==> config.mk <==
export PLATFORM = asap7
export DESIGN_NAME = data_mem_hs
export DESIGN_NICKNAME = d
export VERILOG_FILES = /design/src/rtl/data_mem_hs.sv
export SDC_FILE = /design/constraint.sdc
export NUM_CORES = 2
export LEC_CHECK = 0
export ABC_CLOCK_PERIOD_IN_PS = 631
export BUFFER_PORTS_ARGS = -buffer_cell BUFx2_ASAP7_75t_R
export CORE_AREA = 1 1 48.8 49
export CORNER = WC
export CTS_CLUSTER_SIZE = 40
export DETAILED_ROUTE_END_ITERATION = 10
export DIE_AREA = 0 0 49.8 50
export PLACE_DENSITY = 0.92
export SLEW_MARGIN = 30
export SYNTH_ARGS = -nofsm -noshare
export SYNTH_HDL_FRONTEND = slang
export SYNTH_SLANG_ARGS = --single-unit
==> constraint.sdc <==
# times in ps, capacitances in fF
create_clock -name clk -period 631 [get_ports clk]
set_clock_uncertainty 5 [all_clocks]
set_input_delay 31.55 -clock clk [delete_from_list [all_inputs] [get_ports clk]]
set_output_delay 31.55 -clock clk [all_outputs]
set_load 1 [all_outputs]
==> src/rtl/data_mem_hs.sv <==
// data_mem_hs: handshaked data memory for the RISC-V load/store unit.
// One request per cycle over valid/ready, response one cycle after acceptance,
// held stable under back-pressure. Byte-lane RAM with per-byte write enables.
// Misaligned accesses and illegal funct3 encodings return rsp_err with no side
// effect. Optional build macro DMEM_BOUNDS_CHECK_EN: addresses at or above
// MEM_DEPTH*NBYTES are rejected instead of wrapping onto low rows.
module data_mem_hs #(
  parameter int DATA_WIDTH = 32,
  parameter int ADDR_WIDTH = 32,
  parameter int MEM_DEPTH  = 64
) (
  input  logic                  clk,
  input  logic                  rst_n,
  input  logic                  req_valid,
  output logic                  req_ready,
  input  logic                  req_we,
  input  logic [2:0]            req_funct3,
  input  logic [ADDR_WIDTH-1:0] req_addr,
  input  logic [DATA_WIDTH-1:0] req_wdata,
  output logic                  rsp_valid,
  input  logic                  rsp_ready,
  output logic [DATA_WIDTH-1:0] rsp_rdata,
  output logic                  rsp_err
);

  localparam int NBYTES = DATA_WIDTH / 8;
  localparam int OFF    = $clog2(NBYTES);
  localparam int IDX_W  = $clog2(MEM_DEPTH);

  typedef enum logic {
    IDLE = 1'b0,
    RESP = 1'b1
  } state_t;

  // Request decode
  logic [1:0]            size;
  logic [OFF-1:0]        lane_off;
  logic [IDX_W-1:0]      row_idx;
  logic                  f3_bad;
  logic                  misaligned;
  logic                  out_of_range;
  logic                  req_err;
  logic                  accept;
  logic                  wr_en;
  logic                  rd_en;
  logic [3:0]            acc_bytes;
  logic [NBYTES-1:0]     byte_en;
  logic [DATA_WIDTH-1:0] wdata_lane;
  logic [DATA_WIDTH-1:0] rd_row;

  // Response state
  state_t                state;
  logic                  err_q;
  logic                  load_q;
  logic                  unsgn_q;
  logic [1:0]            size_q;
  logic [OFF-1:0]        off_q;

  // Load extraction
  logic [DATA_WIDTH-1:0] field;
  logic [DATA_WIDTH-1:0] mask;
  logic [DATA_WIDTH-1:0] ext;
  logic                  sign_bit;
  int                    bits;

  assign rsp_valid = (state == RESP);
  assign rsp_err   = err_q;
  // A slot frees up in the same cycle the consumer takes the current response.
  assign req_ready = !rsp_valid || rsp_ready;
  assign accept    = req_valid && req_ready;

  // Classify the incoming request: size, lane, row, and any reason to reject it.
  always_comb begin
    size     = req_funct3[1:0];
    lane_off = req_addr[OFF-1:0];
    row_idx  = req_addr[OFF +: IDX_W];

    f3_bad = 1'b0;
    if (req_funct3 == 3'b111) f3_bad = 1'b1;
    if (req_we && req_funct3[2]) f3_bad = 1'b1;
    if ((DATA_WIDTH == 32) && (req_funct3[1:0] == 2'b11)) f3_bad = 1'b1;
    if ((DATA_WIDTH == 32) && (req_funct3 == 3'b110)) f3_bad = 1'b1;

    case (size)
      2'b00:   misaligned = 1'b0;
      2'b01:   misaligned = req_addr[0];
      2'b10:   misaligned = |req_addr[1:0];
      default: misaligned = |req_addr[2:0];
    endcase

`ifdef DMEM_BOUNDS_CHECK_EN
    out_of_range = (req_addr >> (OFF + IDX_W)) != '0;
`else
    out_of_range = 1'b0;
`endif

    req_err = f3_bad || misaligned || out_of_range;
  end

  assign acc_bytes  = 4'd1 << size;
  assign wdata_lane = req_wdata << {lane_off, 3'b000};
  // rst_n gate keeps the RAM untouched while the block is held in reset.
  assign wr_en      = accept && req_we && !req_err && rst_n;
  assign rd_en      = accept && !req_we && !req_err && rst_n;

  genvar gi;
  generate
    for (gi = 0; gi < NBYTES; gi++) begin : g_lane
      logic [7:0] mem [MEM_DEPTH];
      logic [7:0] rd_byte;

      assign byte_en[gi] = (gi >= int'(lane_off)) &&
                           (gi < int'(lane_off) + int'(acc_bytes));
      assign rd_row[gi*8 +: 8] = rd_byte;

      // Byte-lane RAM: enabled write of this lane, registered read of the row.
      always_ff @(posedge clk) begin
        if (wr_en && byte_en[gi]) begin
          mem[row_idx] <= wdata_lane[gi*8 +: 8];
        end
        if (rd_en) begin
          rd_byte <= mem[row_idx];
        end
      end
    end
  endgenerate

  // Response FSM: capture each accepted request's outcome, hold it until consumed.
  always_ff @(posedge clk or negedge rst_n) begin
    if (!rst_n) begin
      state   <= IDLE;
      err_q   <= 1'b0;
      load_q  <= 1'b0;
      unsgn_q <= 1'b0;
      size_q  <= 2'b00;
      off_q   <= '0;
    end else begin
      case (state)
        IDLE: begin
          if (accept) begin
            state   <= RESP;
            err_q   <= req_err;
            load_q  <= !req_we && !req_err;
            unsgn_q <= req_funct3[2];
            size_q  <= size;
            off_q   <= lane_off;
          end
        end
        RESP: begin
          if (rsp_ready) begin
            if (accept) begin
              err_q   <= req_err;
              load_q  <= !req_we && !req_err;
              unsgn_q <= req_funct3[2];
              size_q  <= size;
              off_q   <= lane_off;
            end else begin
              state  <= IDLE;
              err_q  <= 1'b0;
              load_q <= 1'b0;
            end
          end
        end
        default: state <= IDLE;
      endcase
    end
  end

  // Shift the addressed field down and sign- or zero-extend it to full width.
  always_comb begin
    field = rd_row >> {off_q, 3'b000};
    bits  = 8 << size_q;
    if (bits >= DATA_WIDTH) begin
      mask     = '1;
      sign_bit = 1'b0;
    end else begin
      mask     = ~({DATA_WIDTH{1'b1}} << bits);
      sign_bit = field[bits-1];
    end
    ext = field & mask;
    if (!unsgn_q && sign_bit) begin
      ext = ext | ~mask;
    end
    rsp_rdata = load_q ? ext : '0;
  end

endmodule

# After elaboration in Yosys (flattened, before gate mapping)
# Memory sizes are Yosys's and may differ from the RTL's. A register that Yosys moved wholly into a read port is not among the register bits.
# Cells that the tools add are included.
# word_totals
regBits	8
latch_bits	0
ram_bits	2048
romBits	0
in_bits	72
out_inout_bits	35
elab_cells	105
n_memories	4
# memory_table
memory	words	width	read_ports	rd_clocked_by_memory_dff	write_ports	line_no	source
g_lane[0].mem	64	8	1	1	1	109	logic [7:0] mem [MEM_DEPTH];
g_lane[1].mem	64	8	1	1	1	109	
g_lane[2].mem	64	8	1	1	1	109	
g_lane[3].mem	64	8	1	1	1	109	
# classes
addsub	2
multipliers	0
div	0
magnitude_cmp	9
n_eq_ne	7
shifts	5
muxes	40
n_bitwise	5
reduce_logical	27
# ops
operator	n
32-bit 2-to-1 mux	3
32-bit NOT	2
32-bit AND	1
32-bit by 7-bit greater-or-equal comparator with 1-bit output, second input constant	1
1-bit by 32-bit less-than comparator with 1-bit output, first input constant	1
2-bit by 32-bit less-than comparator with 1-bit output, first input constant	1
3-bit by 32-bit less-than comparator with 1-bit output, first input constant	1
32-bit by 7-bit less-than comparator with 1-bit output, second input constant	1
32-bit bitwise OR	1
32-bit by 32-bit left shift with 32-bit output, first input constant	1
32-bit by 5-bit left shift with 32-bit output	1
4-bit by 2-bit left shift with 32-bit output, first input constant	1
32-bit by 5-bit >> shifter with 32-bit output	1
32-bit by 2-bit subtractor with 32-bit output, second input constant	1
1-bit 2-to-1 mux	25
1-bit logical AND	17
2-bit 2-to-1 mux	4
1-bit one-hot mux with 2 select lines	4
2-bit one-hot mux with 2 select lines	2
3-bit == test, second input constant	2
2-bit by 4-bit adder with 5-bit output	1
1-bit binary-select mux with 5-bit select	1
2-bit by 5-bit less-than comparator with 1-bit output, first input constant	1
2-bit == test, second input constant	2
13 further kinds	19

# Logic depth before layout (Yosys ltp)
# depth
ltp_word	12
ltp_mapped	11
depth_no_buf	6

# Worst setup path after synthesis
# Ideal clock, no wire load.
# synth_path
path_type	flip-flop to flip-flop
startpoint	register state (netlist: rsp_valid)
endpoint	memory g_lane[1].mem[13][7]
setup_ps	30.0
arrival_time_ps	513.5
required_ps	596.0
path_slack_ps	82.6
stages_incl_launch_ff	10
n_path_buf	3
synth_period_minus_slack_ps	548.4
path_cell_list	DFFASRHQNx1 OAI21x1 AOI211x1 NAND3x1 BUFx3 OR3x1 BUFx3 BUFx3 NOR2x1 AOI21x1
# synth_between
elab_chain_len	9
# synth_lines
element	line_no	source
from (decl)	52	state_t state;
from (signal assigned)	131	state <= IDLE;
from (signal assigned)	141	state <= RESP;
from (signal assigned)	158	state <= IDLE;
1-bit zero test	69	assign req_ready = !rsp_valid || rsp_ready;
1-bit logical OR	69	
1-bit logical AND	70	assign accept = req_valid && req_ready;
1-bit logical AND (3 in a row)	103	assign wr_en = accept && req_we && !req_err && rst_n;
1-bit logical AND	118	if (wr_en && byte_en[gi]) begin
1-bit 2-to-1 mux	118	
1-bit 2-to-1 mux (not written as such)	119	mem[row_idx] <= wdata_lane[gi*8 +: 8];
to (decl)	109	
# Every way passes these cells.

# Worst setup path after layout
# layout_path
startpoint	register off_q[0]
endpoint	output rsp_rdata[9]
# layout_between
elab_chain_len	8
word_cells_on_any_way	10
classes_between	shift (1); mux (6); bitwise (2); reduce/logical (1)
# layout_lines
element	line_no	source
from (decl)	57	logic [OFF-1:0] off_q;
from (signal assigned)	146	off_q <= lane_off;
from (signal assigned)	156	off_q <= lane_off;
32-bit by 5-bit >> shifter with 32-bit output *	171	field = rd_row >> {off_q, 3'b000};
1-bit binary-select mux with 5-bit select	178	sign_bit = field[bits-1];
1-bit 2-to-1 mux (not written as such) (2 in a row)	178	
1-bit 2-to-1 mux	173	if (bits >= DATA_WIDTH) begin
1-bit logical AND	181	if (!unsgn_q && sign_bit) begin
32-bit 2-to-1 mux *	181	
32-bit 2-to-1 mux *	184	rsp_rdata = load_q ? ext : '0;
to (decl)	22	output logic [DATA_WIDTH-1:0] rsp_rdata,
# Mark *: on every way between the ends. The rest lies on a longest branch, timed or not. The select of a mux whose other input is x is not followed.

==> impl_metrics.yaml <==
routing:
  wirelength_m2_um: 9930
  wirelength_um: 36900
  wl_per_cell_um: 3.50
  first_iter_violations: 3286
  via_per_inst: 9.76
  m4_length_um: 7210
  drc: 0
  vias: 103000
  ant_nets: 0
  dr_wl_m3_um: 18000
  firstDrtPassIters: 5
setup_path:
  timing.rr.end: "g_lane[0].mem[25][7]$_DFFE_PP_"
  crit_fanout: 7
  critPathMaxStageDelay_ps: 93
  critPathBufInv: 3
  cp_data_required_time_ps: 594
  crit_family: "compound AO/OA/AOI/OAI gates"
  criticalPathCategory: "flip-flop to output pin"
  worst_path_max_delay_cell: "DFFASRHQNx1"
  arrival_ps: 605
  rrSetupSlack_ps: 21
  cp_cell_sequence: "BUFx6f > NAND2x2 > OA211x2 > NOR3x1 > OR4x2 > AOI21x1 > BUFx6f > OA21x2 > BUFx3"
  r2r_cells: 9
  cp_common_cell: "BUFx6f"
  regToRegStartpoint: "rsp_valid$_DFF_PN0_"
  cp-end-kind: "output pin"
  cp-start-kind: "flip-flop"
worst_hold_path:
  hold_class: "primary input to flip-flop"
  hold_start: "req_wdata[1]"
  hold_end: "g_lane[0].mem[18][1]$_DFFE_PP_"
  holdPathStages: 4
synthesis:
  synth_area_per_cell_um2: 0.136
  yosysWarnings: 1
  synth_top_cell_by_area: "DFFHQNx1"
  synth_top_area_share: 0.425
  ys_types: 40
  netlist_instances: 10500
  ys_seq_elements: 2088
  synth_area_mm2: 0.00143
  ys.flop_type: "DFFHQNx1"
  yosysSeqAreaShare: 0.427
  synthArstFlopShare: 0.00383
  synth_area_leaders: "DFFHQNx1, NAND2x1, OA21x2"
clock_tree:
  clock_sinks: 2088
  cts_buffer_depth: 3
  cts_buffers: 109
  clkTransAtPathRegs_ps: 25
  cts_tree: "done"
  cts_root_buffer: "BUFx16f"
  h-tree-depth: 3
  clock_latency_ps: 151
pwr:
  p_clk_frac: 0.414
  p_per_area_mw_per_mm2: 4520
  p_comb_frac: 0.101
  p_sw_frac: 0.232
  net-switching-power_mw: 1.54
  cell_internal_pwr_mw: 5.09
  ir_worst_vdd_mv: 4.26
  power.leakage_nw: 19400
  seq_power_share: 0.485
grt:
  overflow: 0
  grt_max_degree: 72
  grt_pass1_vias: 90700
  grt_usage: 0.170
  grt_pass1_wl_um: 53500
timing:
  finalSetupTns_ps: -42.1
  holdWs_ps: 24.1
  final.setup.worst_slack_ps: -10.2
  hold_viol_final: 0
  post-route-min-period_ps: 641
  rsz0062_at_grt: "yes"
  final_max_slew_viol_count: 0
  relSlewSlack: 0.296
  clock.fmax_mhz: 1560
  setup_viol: 5
  finalCritPeriodShare: 1.02
  tightest_slew_ps: 225
floorplan:
  dieArea_mm2: 0.00249
  num_rows: 177
  fp.dieW_um: 49.8
  core_mm2: 0.00228
  initial_core_util: 0.626
  pin_count: 107
  fp.dieH_um: 50
placement:
  gp_congestion: 0.618
  dp.cells: 10300
  numPortBuffers: 82
  dp_slack_ps: 22.0
  dp_hpwl_um: 23400
cells_and_area:
  diodes: 0
  area_delta_synth_final_pct: 2.99
  fin_nets: 10100
  stdcell_count: 10500
  drive_gt1_frac: 0.282
status:
  status: "complete, but fails checks"
  violations: "setup timing"
job:
  max-cap-violations: 0
[routing by layer]
layer | share of wire | track usage
M2 | 0.27 | 0.366
M3 | 0.49 | 0.352
M4 | 0.20 | 0.0619
M5 | 0.044 | 0.0462
M6 | 0.0026 | 0.00282
M7 | 0.0018 | 0.00252
[how the worst max path moves through the flow]
stage | from | slack [ps] | endpoint | cells past startpoint
2_1_floorplan | rsp_valid$_DFF_PN0_ | 83 | g_lane[1].mem[13][7]$_DFFE_PP_ | 9
3_3_place_gp | req_funct3[0] | 22 | g_lane[1].mem[56][7]$_DFFE_PP_ | 8
3_5_place_dp | req_addr[4] | 22 | g_lane[2].rd_byte[1]$_DFFE_PP_ | 7
4_1_cts | off_q[0]$_DFFE_PN0P_ | -14 | rsp_rdata[12] | 9
5_1_grt | off_q[0]$_DFFE_PN0P_ | -22 | rsp_rdata[12] | 9
6_report | off_q[0]$_DFFE_PN0P_ | -10 | rsp_rdata[9] | 9
[flip-flops by register name, indices dropped and copies added, names as in the netlist]
signal	cells
g_lane.mem	2048
g_lane.rd_byte	32
off_q	2
size_q	2
load_q	1
rsp_err	1
rsp_valid	1
unsgn_q	1
[cell families after synthesis]
kind of cell           count (synthesis)  share of synthesized area
AO/OA/AOI/OAI                       3401                      0.274
AND/OR/NAND/NOR                     3505                      0.222
other                                  1                  0.0000306
flip-flops                          2088                      0.427
buffers and inverters               1480                     0.0764
[Yosys cell counts (all sizes together), types with 11 or more instances]
cell type  number
OA21          996
DFFHQN       2080
AND4          575
INV           196
OA31           51
OR4            69
AO221          31
AO33          113
OA211         212
AOI22          20
AO222          17
BUF          1284
OA222          14
NOR2          622
AND2          160
OR3           368
AO21          797
OAI21          58
NAND2        1546
OA22          142
AO32           14
AOI21         555
AND3           94
OAI22         199
OA33          104
AND5           11
AO31           68
OR2            43
[layout make-up]
type / instances / area, um^2
clock inverters: 35 / 4.59
repair buffers: 703 / 66.0
flip-flops and latches: 2088 / 610
well taps: 443 / 12.9
multi-input cells: 6906 / 710
fillers: 9068 / 811
tie cells: 8 / 0.350
clock buffers: 167 / 58.5
inverters: 196 / 8.75
[power groups by stage]
stage / clock network (mW) / registers [mW] / logic, mW
floorplan: 0 / 3.31 / 0.512
global route: 2.81 / 3.23 / 0.680
CTS: 2.73 / 3.23 / 0.648
global placement: 0 / 3.33 / 0.625
finish: 2.75 / 3.23 / 0.672
detailed placement: 0 / 3.33 / 0.634
[repair_timing]
action,CTS,global route
endpoints found under the hold margin,59,4
hold buffers,48,2
pin swaps,4,3
resized for setup,30,5
endpoints found under the setup margin,31,30
setup buffers,6,2
[layout by cell type, fill, tap and decap left out, types with 52 or more instances in the layout]
master	count
DFFHQNx1	2078
NAND2x1	1544
OA21x2	996
AO21x1	789
NOR2x1	615
AND4x1	575
AOI21x1	555
BUFx2	412
OR3x1	367
OA211x2	212
OAI22x1	199
INVx1	191
AND2x2	159
OA22x2	142
BUFx6f	127
AO33x2	113
BUFx24	112
BUFx3	111
OA33x2	104
AND3x1	93
OR4x1	68
AO31x2	68
OAI21x1	58
BUFx5	52
[worst min-delay path, cell delays in order]
cell and delay [ps]:
BUFx2 24, BUFx2 30, AND2x2 57, AO21x1 46
[stage by stage]
stage               power, mW  utilization  instance area [um^2]
global placement         3.95        0.612                  1400
CTS                      6.60        0.642                  1470
floorplan                3.82            -                  1430
finish                   6.65        0.645                  1470
detailed placement       3.96        0.613                  1400
global route             6.72        0.645                  1470
No activity file was read; power rests on OpenSTA's default activity.
